**config.mk**
```make
export PLATFORM = asap7
export DESIGN_NAME = cmd_alu_pro
export DESIGN_NICKNAME = d
export VERILOG_FILES = /design/src/rtl/cmd_alu_pkg.sv /design/src/rtl/cmd_alu_core.sv /design/src/rtl/cmd_alu_pro.sv
export SDC_FILE = /design/constraint.sdc
export NUM_CORES = 1
export LEC_CHECK = 0
export BUFFER_PORTS_ARGS = -buffer_cell BUFx3_ASAP7_75t_R
export CAP_MARGIN = 30
export CORE_MARGIN = 1
export CORE_UTILIZATION = 45
export CORNER = BC
export DETAILED_ROUTE_END_ITERATION = 10
export HOLD_SLACK_MARGIN = 5.0
export PLACE_DENSITY = 0.69
export SYNTH_ARGS = -nofsm -noshare
export SYNTH_HDL_FRONTEND = slang
export SYNTH_SLANG_ARGS = --single-unit
```
**constraint.sdc**
```tcl
# times in ps, capacitances in fF
create_clock -name clk -period 290 [get_ports clk]
set_input_delay 58 -clock clk [delete_from_list [all_inputs] [get_ports clk]]
set_output_delay 58 -clock clk [all_outputs]
set_load 3 [all_outputs]
```
**src/rtl/cmd_alu_pkg.sv**
```systemverilog
// cmd_alu_pkg: shared definitions for the byte-serial command ALU.
//   - opcode constants OP_ADD..OP_CMP
//   - error status bytes ST_ERR_OP (unknown opcode) and ST_ERR_TO (inter-byte timeout)
//   - state_t: FSM state encoding used by cmd_alu_pro
package cmd_alu_pkg;

  localparam logic [7:0] OP_ADD = 8'h0A;
  localparam logic [7:0] OP_SUB = 8'h0B;
  localparam logic [7:0] OP_AND = 8'h0C;
  localparam logic [7:0] OP_OR  = 8'h0D;
  localparam logic [7:0] OP_XOR = 8'h0E;
  localparam logic [7:0] OP_SHL = 8'h0F;
  localparam logic [7:0] OP_CMP = 8'h10;

  localparam logic [7:0] ST_ERR_OP = 8'h80;
  localparam logic [7:0] ST_ERR_TO = 8'h40;

  typedef enum logic [2:0] {
    S_IDLE  = 3'd0,
    S_GET_A = 3'd1,
    S_GET_B = 3'd2,
    S_EXEC  = 3'd3,
    S_SEND  = 3'd4,
    S_HOLD  = 3'd5,
    S_WAIT  = 3'd6
  } state_t;

endpackage

```
**src/rtl/cmd_alu_core.sv**
```systemverilog
// cmd_alu_core: purely combinational ALU evaluated in the EXEC cycle.
//   a, b      in  DW   operands
//   cmd       in  8    opcode byte
//   r         out DW   result
//   c         out 1    carry (add) / borrow (sub), 0 otherwise
//   z         out 1    result is zero
//   valid_op  out 1    cmd is a known opcode
module cmd_alu_core
  import cmd_alu_pkg::*;
#(
  parameter int DW = 8
) (
  input  logic [DW-1:0] a,
  input  logic [DW-1:0] b,
  input  logic [7:0]    cmd,
  output logic [DW-1:0] r,
  output logic          c,
  output logic          z,
  output logic          valid_op
);

  logic [DW:0] sum;

  always_comb begin
    sum      = {1'b0, a} + {1'b0, b};
    r        = '0;
    c        = 1'b0;
    valid_op = 1'b1;
    case (cmd)
      OP_ADD: begin
        r = sum[DW-1:0];
        c = sum[DW];
      end
      OP_SUB: begin
        r = a - b;
        c = (a < b);
      end
      OP_AND: r = a & b;
      OP_OR:  r = a | b;
      OP_XOR: r = a ^ b;
      // Only B[4:0] is the shift amount; amounts >= DW shift everything out.
      OP_SHL: r = a << b[4:0];
      OP_CMP: r = DW'(a < b);
      default: valid_op = 1'b0;
    endcase
  end

  assign z = (r == '0);

endmodule

```
**src/rtl/cmd_alu_pro.sv**
```systemverilog
// cmd_alu_pro: byte-serial command ALU between a UART receiver and transmitter.
// Frame in : CMD, NB bytes of A, NB bytes of B (MSB first).
// Frame out: status byte, then NB result bytes MSB first (status only on error).
//   clk          in   system clock
//   res          in   synchronous active-low reset
//   din_pro      in   received byte, qualified by en_din_pro
//   en_din_pro   in   one-cycle receive strobe
//   dout_pro     out  byte to transmit (holds last value between strobes)
//   en_dout_pro  out  one-cycle transmit strobe
//   tx_busy      in   transmitter busy, rises the cycle after en_dout_pro
//   busy_pro     out  high whenever the FSM is not IDLE
//   drop_pro     out  pulses in the same cycle a receive strobe is discarded
// Handshake: a receive strobe is consumed only in IDLE/GET_A/GET_B; a
// transmit strobe is issued only from SEND while tx_busy is low, and HOLD
// gives the transmitter one cycle to raise tx_busy before it is sampled again.
// FSM state is visible as state_q for checkers.
module cmd_alu_pro
  import cmd_alu_pkg::*;
#(
  parameter int NB     = 1,
  parameter int TO_CYC = 1000000
) (
  input  logic       clk,
  input  logic       res,
  input  logic [7:0] din_pro,
  input  logic       en_din_pro,
  output logic [7:0] dout_pro,
  output logic       en_dout_pro,
  input  logic       tx_busy,
  output logic       busy_pro,
  output logic       drop_pro
);

  localparam int DW = 8 * NB;
  localparam int OW = DW + 8;
  localparam bit TO_EN = (TO_CYC > 0);
  localparam logic [31:0] TO_LAST = TO_EN ? 32'(TO_CYC - 1) : 32'd0;

  state_t        state_q, state_d;
  logic [7:0]    cmd_q, cmd_d;
  logic [DW-1:0] a_q, a_d;
  logic [DW-1:0] b_q, b_d;
  logic [2:0]    cnt_q, cnt_d;
  logic [31:0]   idle_q, idle_d;
  logic [OW-1:0] out_q, out_d;
  logic [2:0]    rem_q, rem_d;
  logic [7:0]    dout_q, dout_d;

  logic          fire;
  logic          drop;
  logic          timeout;
  logic [DW-1:0] alu_r;
  logic          alu_c, alu_z, alu_ok;

  cmd_alu_core #(.DW(DW)) u_core (
    .a        (a_q),
    .b        (b_q),
    .cmd      (cmd_q),
    .r        (alu_r),
    .c        (alu_c),
    .z        (alu_z),
    .valid_op (alu_ok)
  );

  // Idle counter reaching TO_CYC-1 means this edge completes TO_CYC idle cycles.
  assign timeout = TO_EN && (idle_q == TO_LAST);

  always_comb begin
    state_d = state_q;
    cmd_d   = cmd_q;
    a_d     = a_q;
    b_d     = b_q;
    cnt_d   = cnt_q;
    idle_d  = idle_q;
    out_d   = out_q;
    rem_d   = rem_q;
    dout_d  = dout_q;
    fire    = 1'b0;
    drop    = 1'b0;

    case (state_q)
      S_IDLE: begin
        if (en_din_pro) begin
          cmd_d   = din_pro;
          cnt_d   = '0;
          idle_d  = '0;
          state_d = S_GET_A;
        end
      end

      S_GET_A, S_GET_B: begin
        if (en_din_pro) begin
          idle_d = '0;
          if (state_q == S_GET_A) a_d = (a_q << 8) | DW'(din_pro);
          else                    b_d = (b_q << 8) | DW'(din_pro);
          if (cnt_q == 3'(NB - 1)) begin
            cnt_d   = '0;
            state_d = (state_q == S_GET_A) ? S_GET_B : S_EXEC;
          end else begin
            cnt_d = cnt_q + 3'd1;
          end
        end else if (timeout) begin
          idle_d  = '0;
          out_d   = {ST_ERR_TO, {DW{1'b0}}};
          rem_d   = 3'd1;
          state_d = S_SEND;
        end else begin
          idle_d = idle_q + 32'd1;
        end
      end

      S_EXEC: begin
        drop = en_din_pro;
        if (alu_ok) begin
          out_d = {6'b0, alu_z, alu_c, alu_r};
          rem_d = 3'(NB + 1);
        end else begin
          out_d = {ST_ERR_OP, {DW{1'b0}}};
          rem_d = 3'd1;
        end
        state_d = S_SEND;
      end

      S_SEND: begin
        drop = en_din_pro;
        if (!tx_busy) begin
          fire    = 1'b1;
          dout_d  = out_q[OW-1 -: 8];
          out_d   = out_q << 8;
          rem_d   = rem_q - 3'd1;
          state_d = S_HOLD;
        end
      end

      S_HOLD: begin
        drop    = en_din_pro;
        state_d = S_WAIT;
      end

      S_WAIT: begin
        drop = en_din_pro;
        if (!tx_busy) state_d = (rem_q != 3'd0) ? S_SEND : S_IDLE;
      end

      default: state_d = S_IDLE;
    endcase
  end

  always_ff @(posedge clk) begin
    if (!res) begin
      state_q <= S_IDLE;
      cmd_q   <= '0;
      a_q     <= '0;
      b_q     <= '0;
      cnt_q   <= '0;
      idle_q  <= '0;
      out_q   <= '0;
      rem_q   <= '0;
      dout_q  <= '0;
    end else begin
      state_q <= state_d;
      cmd_q   <= cmd_d;
      a_q     <= a_d;
      b_q     <= b_d;
      cnt_q   <= cnt_d;
      idle_q  <= idle_d;
      out_q   <= out_d;
      rem_q   <= rem_d;
      dout_q  <= dout_d;
    end
  end

  // Strobes are combinational so the first byte leaves the cycle after EXEC;
  // they are suppressed while reset is asserted so an abandoned frame emits nothing.
  assign en_dout_pro = fire & res;
  assign dout_pro    = en_dout_pro ? out_q[OW-1 -: 8] : dout_q;
  assign drop_pro    = drop & res;
  assign busy_pro    = (state_q != S_IDLE);

endmodule

```
==> metrics.yaml, run 1 <==
run_status:
  status: "complete, no violations"
drt:
  postRouteAntennaNets: 0
  viasPerCell: 7.734
  wl_per_cell_um: 2.103
  drc: 0
  dr.pass1.iters: 4
  wl_m2_um: 692
  m4_length_um: 140
  wl_um: 1691
  drt-initial-drc-count: 148
  vias: 6218
  wl_m3_um: 830
timing:
  tns_ps: 0
  slew_violations: 0
  setup_viol: 0
  maxSlewHeadroom_pct: 75.90
  fin_crit_ps: 284.3
  finalCritPeriodShare_pct: 98.03
  hold_violations: 0
  rsz0062_at_grt: "no"
  fmax_ghz: 3.518
  worstMarginPinSlew_ps: 77.12
  whs_ps: 26.47
  skew_ps: 4.362
  layout_setup_ws_ps: 5.725
logic_synthesis:
  synth-main-ff-cell: "DFFHQNx1"
  post-synth-top-count-cell: "DFFHQNx1"
  ys_seq_area_share_pct: 31.14
  ys_warn_count: 1
  syn-cell-area_sq_um: 83.35
  syn_nets: 672
  synthTopCellsByArea: "DFFHQNx1, OA211x2, NAND2x1"
  synth_seq_cells: 89
  synth_top_area_share_pct: 31.14
  ys_types: 39
  synthTopCellsByCount: "DFFHQNx1, NAND2x1, AND2x2, BUFx2, INVx1"
  async_flop_share_pct: 0
  yosys.area.top_type: "DFFHQNx1"
  syn_area_per_cell_sq_um: 0.1267
  synthCells: 658
worst_setup_path:
  endpoint_kind: "flip-flop"
  critPathMostFrequentCell: "OR4x2"
  path_max_fanout: 4
  timing.critical_path.max_delay_family: "simple AND/OR/NAND/NOR gates"
  worstPathRequired_ps: 334
  crit_path_start_kind: "flip-flop"
  crit_slowest_cell: "DFFHQNx1"
  crit_chain: "OR4x2, OR3x1, OR4x2, OR3x2, OR4x2, OR5x1, XOR2x2, AND2x4"
  worstRegToRegCells: 8
  crit_buf_inv: 0
  critical_path_class: "flip-flop to flip-flop"
  max_stage_delay_ps: 46
  arrival_ps: 328
  r2r_slack_ps: 6
  r2r_end: "idle_q[31]"
  r2r_start: "idle_q[0]"
finish:
  final_nets: 713
  nFillCells: 916
  area_growth_pct: 11.09
  drive_above_1_share_pct: 39.77
  stdcell_area_sq_um: 92.60
  antenna_cells: 0
clock_network:
  root_buffer: "BUFx4"
  clk_pin_slew_worst_paths_ps: 22
  cts_tree: "built"
  cts_buffers: 9
  insertion_delay_ps: 51
  clock-sinks: 89
  cts_buffer_depth: 2
  cts_hold_buf: 0
  h-tree-depth: 3
placement:
  dpl_worst_slack_ps: 3.552
  io_buffers: 22
  dp.final_hpwl_um: 1295
  place_congestion: 0.5664
  post_dp_cell_area_sq_um: 89.13
floorplan:
  die_y_um: 15.61
  num_io_pins: 23
  rows: 50
  core_area_sq_um: 183.0
  die_area_sq_um: 243.6
  die_width_um: 15.61
  start_util_pct: 45.55
grt:
  grt_max_degree: 33
  m2_usage_pct: 20.49
  grt_pass1_wl_um: 2743
  grt_use_m3_pct: 16.98
  overflow: 0
  gr-usage-m4_pct: 1.803
  top_usage_layer: "M2"
  grt_usage_pct: 8.467
  grt_pass1_vias: 5688
min_path:
  hold_start: "din_pro[2]"
  whs_path_depth: 2
  min_path_type: "input port to flip-flop"
  min_to: "a_q[2]"
pwr:
  powerDensity_nw_per_um2: 18640
  ir_drop_uv: 5292
  p_total_mw: 1.726
  p_leak_nw: 65.75
run:
  drv_cap: 0
[through the flow]
| stage | std cells | util (%) |
|---|---|---|
| finish | 804 | 50.61 |
| CTS | 804 | 50.53 |
| detailed placement | 782 | 48.71 |
| floorplan | 658 | - |
| global route | 804 | 50.61 |
| global placement | 782 | 48.71 |
[layout make-up]
cell class              instances  area, sq um  area share (%)
well taps                     100        2.916           3.149
multi-input cells             477        52.05           56.21
inverters                      45        1.983           2.141
clock buffers                  10        1.356           1.464
flip-flops and latches         89        25.95           28.03
clock inverters                 6        1.283           1.386
repair buffers                 77        7.057           7.621
[cells by family (layout without fill, tap and decap cells)]
logic type	Yosys count	after routing	synth area share (%)
simple gates	244	245	27.11
compound gates	186	186	26.55
buf+inv	93	138	6.629
flops	89	89	31.14
xor+xnor	33	33	6.349
fa+ha+maj	13	13	2.221
[worst register-to-register path: stages (launching register included)]
cell and delay (ps):
DFFHQNx1 46, OR4x2 35, OR3x1 27, OR4x2 34, OR3x2 29, OR4x2 37
OR5x1 32, XOR2x2 26, AND2x4 13
[state kept, by name, indices dropped and copies added (netlist names)]
register,count
cnt_q,3
out_q,16
idle_q,32
b_q,8
rem_q,3
a_q,8
cmd_q,8
dout_q,8
state_q,3
[power breakdown]
group / internal, mW / switching (mW) / total (mW)
clock network: 0.139 / 0.189 / 0.328
registers: 0.538 / 0.0554 / 0.593
logic: 0.373 / 0.432 / 0.805
[worst max path at each step]
stage	start	end	slack (ps)	cells after the start
floorplan	idle_q[0]	idle_q[31]	-4	8
global placement	idle_q[0]	idle_q[31]	7	8
detailed placement	idle_q[0]	idle_q[31]	4	8
CTS	state_q[2]	dout_pro[1]	3	7
global route	idle_q[0]	idle_q[31]	0.5	8
finish	idle_q[0]	idle_q[31]	6	8
[timing repair]
item | in CTS | in global routing
endpoints found under the setup margin | 9 | 8
endpoints found under the hold margin | 0 | 0
cloned | 1 | 0
gates resized for setup | 3 | 5
pin swaps | 2 | 3
setup buffers | 5 | 1
[placed cells by master (no fill, tap or decap), drive strengths merged, types with 10 or more instances in the layout]
cell / netlist / layout
INV: 45 / 48
AOI21: 17 / 17
OAI22: 17 / 17
AND4: 16 / 16
OR4: 16 / 16
AND3: 37 / 37
DFFHQN: 89 / 89
OA21: 24 / 24
AND5: 10 / 10
BUF: 48 / 87
XOR2: 22 / 22
AND2: 47 / 47
NOR2: 14 / 14
OA211: 41 / 41
AO21: 36 / 36
OR3: 31 / 31
NAND2: 53 / 53
XNOR2: 11 / 11
OAI21: 12 / 12
OR2: 16 / 17
MAJ: 11 / 11
AO221: 10 / 10
[per-layer routing]
layer	up-vias	part of all wire [%]
M1	2457	-
M2	3407	41
M3	331	49
M4	23	8.3
M5	0	1.7
M6	0	0
M7	-	0
Power figures use the tool's default switching activity.
==> inputs of run 2 (changes only) <==
- PLACE_DENSITY: 0.69 -> 0.66
- clock period: 290 -> 280 ps (I/O delays scaled with it)
==> run 2 against run 1 <==
Hold slack worse by 2.2 ps; first-iteration DRC count is 2.7% higher; total power is 3.9% higher; global-route usage is 0.40 points higher; non-clock buffer count is 14 higher; cell count is 1.6% higher; die area stayed put; critical path type unchanged.
==> metrics.yaml, run 2 (synthesized netlist as in run 1, its figures left out) <==
worst_setup_path:
  arrival_ps: 321  # -8 ps
  r2r_end: "idle_q[31]"
  r2r_start: "idle_q[1]"
  critPathMostFrequentCell: "OR4x2"
  worstPathRequired_ps: 325  # -9 ps
  crit_buf_inv: 0  # unchanged
  cp.depth: 8  # unchanged
  crit_path_start_kind: "flip-flop"
  path_max_fanout: 3  # -1
  timing.critical_path.max_delay_family: "simple AND/OR/NAND/NOR gates"
  crit_slowest_cell: "DFFHQNx1"
  max_stage_delay_ps: 46  # about the same
  critical_path_class: "flip-flop to flip-flop"
  r2r_slack_ps: 4  # about the same
  worstRegToRegCells: 8  # unchanged
  crit_chain: "OR4x2, OR3x1, OR4x2, OR3x2, OR4x2, OR5x1, XOR2x2, AND2x4"
  endpoint_kind: "flip-flop"
min_path:
  min_to: "cmd_q[2]"
  min_path_type: "input port to flip-flop"
  whs_path_depth: 2  # unchanged
  hold_start: "din_pro[2]"
floorplan:
  die_width_um: 15.61  # unchanged
  die_area_sq_um: 243.6  # unchanged
  die_y_um: 15.61  # unchanged
  core_area_sq_um: 183.0  # unchanged
  start_util_pct: 45.55  # unchanged
  rows: 50  # unchanged
  num_io_pins: 23  # unchanged
pwr:
  p_leak_nw: 67.65  # +2.9%
  powerDensity_nw_per_um2: 19200  # +3.0%
  ir_drop_uv: 4309  # -19%
clock_network:
  clk_pin_slew_worst_paths_ps: 26  # +3 ps
  cts_buffer_depth: 2  # unchanged
  clock-sinks: 89  # unchanged
  insertion_delay_ps: 52  # +2 ps
  cts_hold_buf: 0  # unchanged
  h-tree-depth: 3  # unchanged
  root_buffer: "BUFx4"
  cts_tree: "built"
  cts_buffers: 9  # unchanged
timing:
  fin_crit_ps: 275.6  # -8.680 ps
  worstMarginPinSlew_ps: 75.58  # -1.545 ps
  slew_violations: 0  # unchanged
  whs_ps: 24.22  # -2.244 ps
  skew_ps: 5.438  # +1.076 ps
  setup_viol: 0  # unchanged
  tns_ps: 0  # unchanged
  finalCritPeriodShare_pct: 98.43  # +0.40 points
  fmax_ghz: 3.629  # +3.1%
  maxSlewHeadroom_pct: 76.38  # +0.48 points
  rsz0062_at_grt: "yes"
  hold_violations: 0  # unchanged
placement:
  io_buffers: 22  # unchanged
  place_congestion: 0.5918  # +4.5%
  dp.final_hpwl_um: 1348  # +4.1%
drt:
  vias: 6319  # +1.6%
  wl_per_cell_um: 2.158  # +2.6%
  wl_um: 1763  # +4.3%
  dr.pass1.iters: 4  # unchanged
  drc: 0  # unchanged
  drt-initial-drc-count: 152  # +2.7%
  viasPerCell: 7.734  # about the same
  postRouteAntennaNets: 0  # unchanged
grt:
  grt_pass1_wl_um: 2836  # +3.4%
  overflow: 0  # unchanged
  grt_pass1_vias: 5789  # +1.8%
  grt_usage_pct: 8.863  # +0.40 points
  grt_max_degree: 30  # -9.1%
finish:
  antenna_cells: 0  # unchanged
  area_growth_pct: 12.05
  reg_top3: "idle_q (32), out_q (16)"
  regMostFlops: "idle_q"
  layout_common_cells: "DFFHQNx1, BUFx3, NAND2x1"
  nFillCells: 930  # +1.5%
  final_nets: 726  # +1.8%
  layout_commonest_cell: "DFFHQNx1"
  drive_above_1_share_pct: 41.42  # +1.6 points
  largest_reg_flops: 32  # unchanged
run_status:
  status: "complete, no violations"
run:
  drv_cap: 0  # unchanged
## run 2: changes by cell type in the layout (fill, tap and decap cells not counted), moves of 2 or more
cell          previous run  this run
CKINVDCx5p33             2         0
INVx8                    0         2
INVx1                   44        42
BUFx3                   73        86
## run 2: worst max-delay path by stage
stage	slack, ps	end	start
floorplan	-14	idle_q[31]	idle_q[0]
CTS	0.1	dout_pro[1]	state_q[1]
finish	4	idle_q[31]	idle_q[1]
global route	-3	dout_pro[3]	state_q[2]
detailed placement	3	idle_q[31]	idle_q[0]
global placement	6	idle_q[31]	idle_q[0]
## run 2: cell type report
class | instances | area, sq um | area share, %
Inverter | 45 | 2.056 | 2.201
Sequential cell | 89 | 25.95 | 27.79
Tap cell | 100 | 2.916 | 3.122
Multi-Input combinational cell | 476 | 51.99 | 55.67
Timing Repair Buffer | 91 | 8.267 | 8.851
Clock buffer | 9 | 0.9185 | 0.9835
Clock inverter | 7 | 1.298 | 1.389
## run 2: stage by stage
step           total power, mW  setup WS [ps]  instance area [sq um]  utilization (%)  std cells
2_1_floorplan            1.335         -14.00                  83.41                -        658
3_3_place_gp             1.438          5.908                  90.02            49.20        792
6_report                 1.794          4.405                  93.40            51.04        817
5_1_grt                  1.846         -3.342                  93.40            51.04        817
4_1_cts                  1.781         0.1208                  92.92            50.78        813
3_5_place_dp             1.446          3.300                  90.02            49.20        792
## run 2: timing repair
action / 4_1_cts / 5_1_grt
gates resized for setup: 8 / 6
setup buffers: 5 / 4
endpoints found under the setup margin: 9 / 8
gates cloned: 0 / 1
pin swaps: 2 / 4
## run 2: routing by layer
layer	wire length [um]	vias up	GRT usage (%)	part of all wire [%]
M5	27	2	2.025	1.5
M3	905	283	18.60	51
M1	-	2482	-	-
M6	0	0	0	0
M4	123	22	1.642	7.0
M7	0	-	0	0
M2	706	3530	20.57	40
## run 2: power breakdown
part | total [mW] | switching (mW) | internal [mW] | leakage [nW]
Combinational | 0.856 | 0.458 | 0.397 | 51.5
Clock | 0.323 | 0.215 | 0.108 | 1.53
Sequential | 0.615 | 0.0574 | 0.557 | 14.6
Total | 1.79 | 0.731 | 1.06 | 67.6
==> inputs of run 3 (changes only) <==
- clock period: 280 -> 320 ps (I/O delays scaled with it)
==> run 3 against run 2 <==
Combinational power decreased by 18%; non-clock buffer count decreased by 35; final area decreased by 3.3%; via count decreased by 1.9%; core utilization decreased by 1.7 points; first-iteration DRC count increased by 30%; total power decreased by 14%; sequential power decreased by 13%; critical path depth unchanged; clock power decreased by 6%; largest power group unchanged.
==> metrics.yaml, run 3 (synthesized netlist as in run 1, its figures left out) <==
grt:
  grt_pass1_vias: 5565  # -3.9%
  grt_usage_pct: 8.478  # -0.39 points
  grt_pass1_wl_um: 2733  # -3.6%
  overflow: 0  # unchanged
  grt_max_degree: 48  # +60%
timing:
  worstMarginPinSlew_ps: 99.83  # +24.25 ps
  tns_ps: 0  # unchanged
  maxSlewHeadroom_pct: 68.80  # -7.6 points
  slew_violations: 0  # unchanged
  rsz0062_at_grt: "no"
  hold_violations: 0  # unchanged
  setup_viol: 0  # unchanged
  finalCritPeriodShare_pct: 94.81
  skew_ps: 4.850  # -0.5877 ps
  fmax_ghz: 3.296
  fin_crit_ps: 303.4
finish:
  reg_top3: "idle_q (32), out_q (16)"
  regMostFlops: "idle_q"
  antenna_cells: 0  # unchanged
  layout_commonest_cell: "DFFHQNx1"
  largest_reg_flops: 32  # unchanged
  drive_above_1_share_pct: 37.98  # -3.4 points
  layout_common_cells: "DFFHQNx1, BUFx3, NAND2x1"
  final_nets: 691  # -4.8%
  area_growth_pct: 8.308
drt:
  drc: 0  # unchanged
  viasPerCell: 7.925  # +2.5%
  wl_per_cell_um: 2.151  # -0.32%
  dr.pass1.iters: 4  # unchanged
  vias: 6197  # -1.9%
  wl_um: 1682  # -4.6%
  postRouteAntennaNets: 0  # unchanged
  drt-initial-drc-count: 198  # +30%
pwr:
  powerDensity_nw_per_um2: 17140  # -11%
  p_total_mw: 1.547  # -14%
  ir_drop_uv: 4537  # +5.3%
  p_leak_nw: 62.45  # -7.7%
min_path:
  whs_path_depth: 2  # unchanged
  min_path_type: "input port to flip-flop"
  min_to: "b_q[4]"
  hold_start: "din_pro[4]"
floorplan:
  die_area_sq_um: 243.6  # unchanged
  die_y_um: 15.61  # unchanged
  num_io_pins: 23  # unchanged
  die_width_um: 15.61  # unchanged
  core_area_sq_um: 183.0  # unchanged
  start_util_pct: 45.55  # unchanged
  rows: 50  # unchanged
worst_setup_path:
  path_max_fanout: 12  # +9
  worstRegToRegCells: 8  # unchanged
  endpoint_kind: "output port"
  r2r_start: "idle_q[17]"
  crit_path_start_kind: "flip-flop"
  r2r_end: "idle_q[31]"
  critPathMostFrequentCell: "BUFx3"
  crit_slowest_cell: "DFFHQNx1"
  crit_chain: "NAND2x1, BUFx3, OR3x1, OR2x6, INVx3, AND2x2, AOI21x1, BUFx3"
  worstPathRequired_ps: 256  # -69 ps
  crit_buf_inv: 3  # +3
  timing.critical_path.max_delay_family: "simple AND/OR/NAND/NOR gates"
  arrival_ps: 239  # -81 ps
  r2r_slack_ps: 18  # +14 ps
  critical_path_class: "flip-flop to output port"
  max_stage_delay_ps: 48  # +2 ps
run:
  drv_cap: 0  # unchanged
clock_network:
  cts_buffers: 9  # unchanged
  insertion_delay_ps: 51  # about the same
  h-tree-depth: 3  # unchanged
  clk_pin_slew_worst_paths_ps: 22  # -3 ps
  clock-sinks: 89  # unchanged
  cts_hold_buf: 0  # unchanged
  cts_buffer_depth: 2  # unchanged
  root_buffer: "BUFx4"
  cts_tree: "built"
placement:
  place_congestion: 0.5612  # -5.2%
  io_buffers: 22  # unchanged
  dp.final_hpwl_um: 1260  # -6.5%
run_status:
  status: "complete, no violations"
[run 3: changes by cell type in the layout (fill, tap and decap cells not counted), moves of 2 or more]
cell / before / now
BUFx3: 86 / 55
BUFx6f: 2 / 0
INVx2: 2 / 0
INVx1: 42 / 44
[run 3: metrics by stage]
stage	cell area, sq um	hold WS, ps	std cells	worst slack [ps]	utilization, %
2_1_floorplan	83.35	34.54	658	19.14	-
3_3_place_gp	87.44	35.13	764	21.10	47.78
3_5_place_dp	87.44	35.21	764	16.58	47.78
4_1_cts	90.09	31.97	781	3.452	49.24
5_1_grt	90.28	30.66	782	6.721	49.34
6_report	90.28	33.57	782	16.62	49.34
[run 3: layout make-up]
class	count	area, sq um
tap	100	2.916
clock buffer	11	1.473
fill	939	92.70
timing repair buffer	56	4.928
sequential	89	25.97
multi-input combinational	476	51.96
inverter	45	1.997
clock inverter	5	1.035
[run 3: report_power, final]
part           internal [mW]  total [mW]  leakage (nW)  switching (mW)
combinational          0.317       0.706          46.0           0.389
sequential             0.488       0.537          14.7          0.0493
clock                  0.133       0.304          1.75           0.171
[run 3: timing repair]
item / in CTS / in global routing
resized for setup: 3 / 3
endpoints found under the setup margin: 5 / 5
pin swaps: 0 / 0
setup buffers: 1 / 1
hold endpoints to repair: 0 / 0
[run 3: worst max path at each step]
stage                     from     endpoint  slack [ps]  cells after the start
detailed placement  idle_q[17]   idle_q[31]          17                      8
floorplan            idle_q[2]   idle_q[31]          19                      8
CTS                 state_q[1]  dout_pro[5]           3                      8
global placement    idle_q[17]   idle_q[31]          21                      8
global route        state_q[1]  dout_pro[0]           7                      8
finish              state_q[1]  dout_pro[2]          17                      8
[run 3: routing by layer]
layer / GRT usage [%] / wire, um / vias to the layer above / share of wire, %
M1: - / - / 2412 / -
M2: 19.69 / 666 / 3408 / 40
M3: 17.22 / 835 / 348 / 50
M4: 2.141 / 148 / 29 / 8.8
M5: 2.076 / 31 / 0 / 1.8
M6: 0 / 0 / 0 / 0
M7: 0 / 0 / - / 0
[run 3: worst register-to-register path: stages, from the launching register on]
cell and delay (ps):
DFFHQNx1 46, OR4x1 38, OR3x1 27, OR4x2 37, OR3x2 30, OR4x2 37, OR5x1 39, XOR2x2 28
AND2x4 13
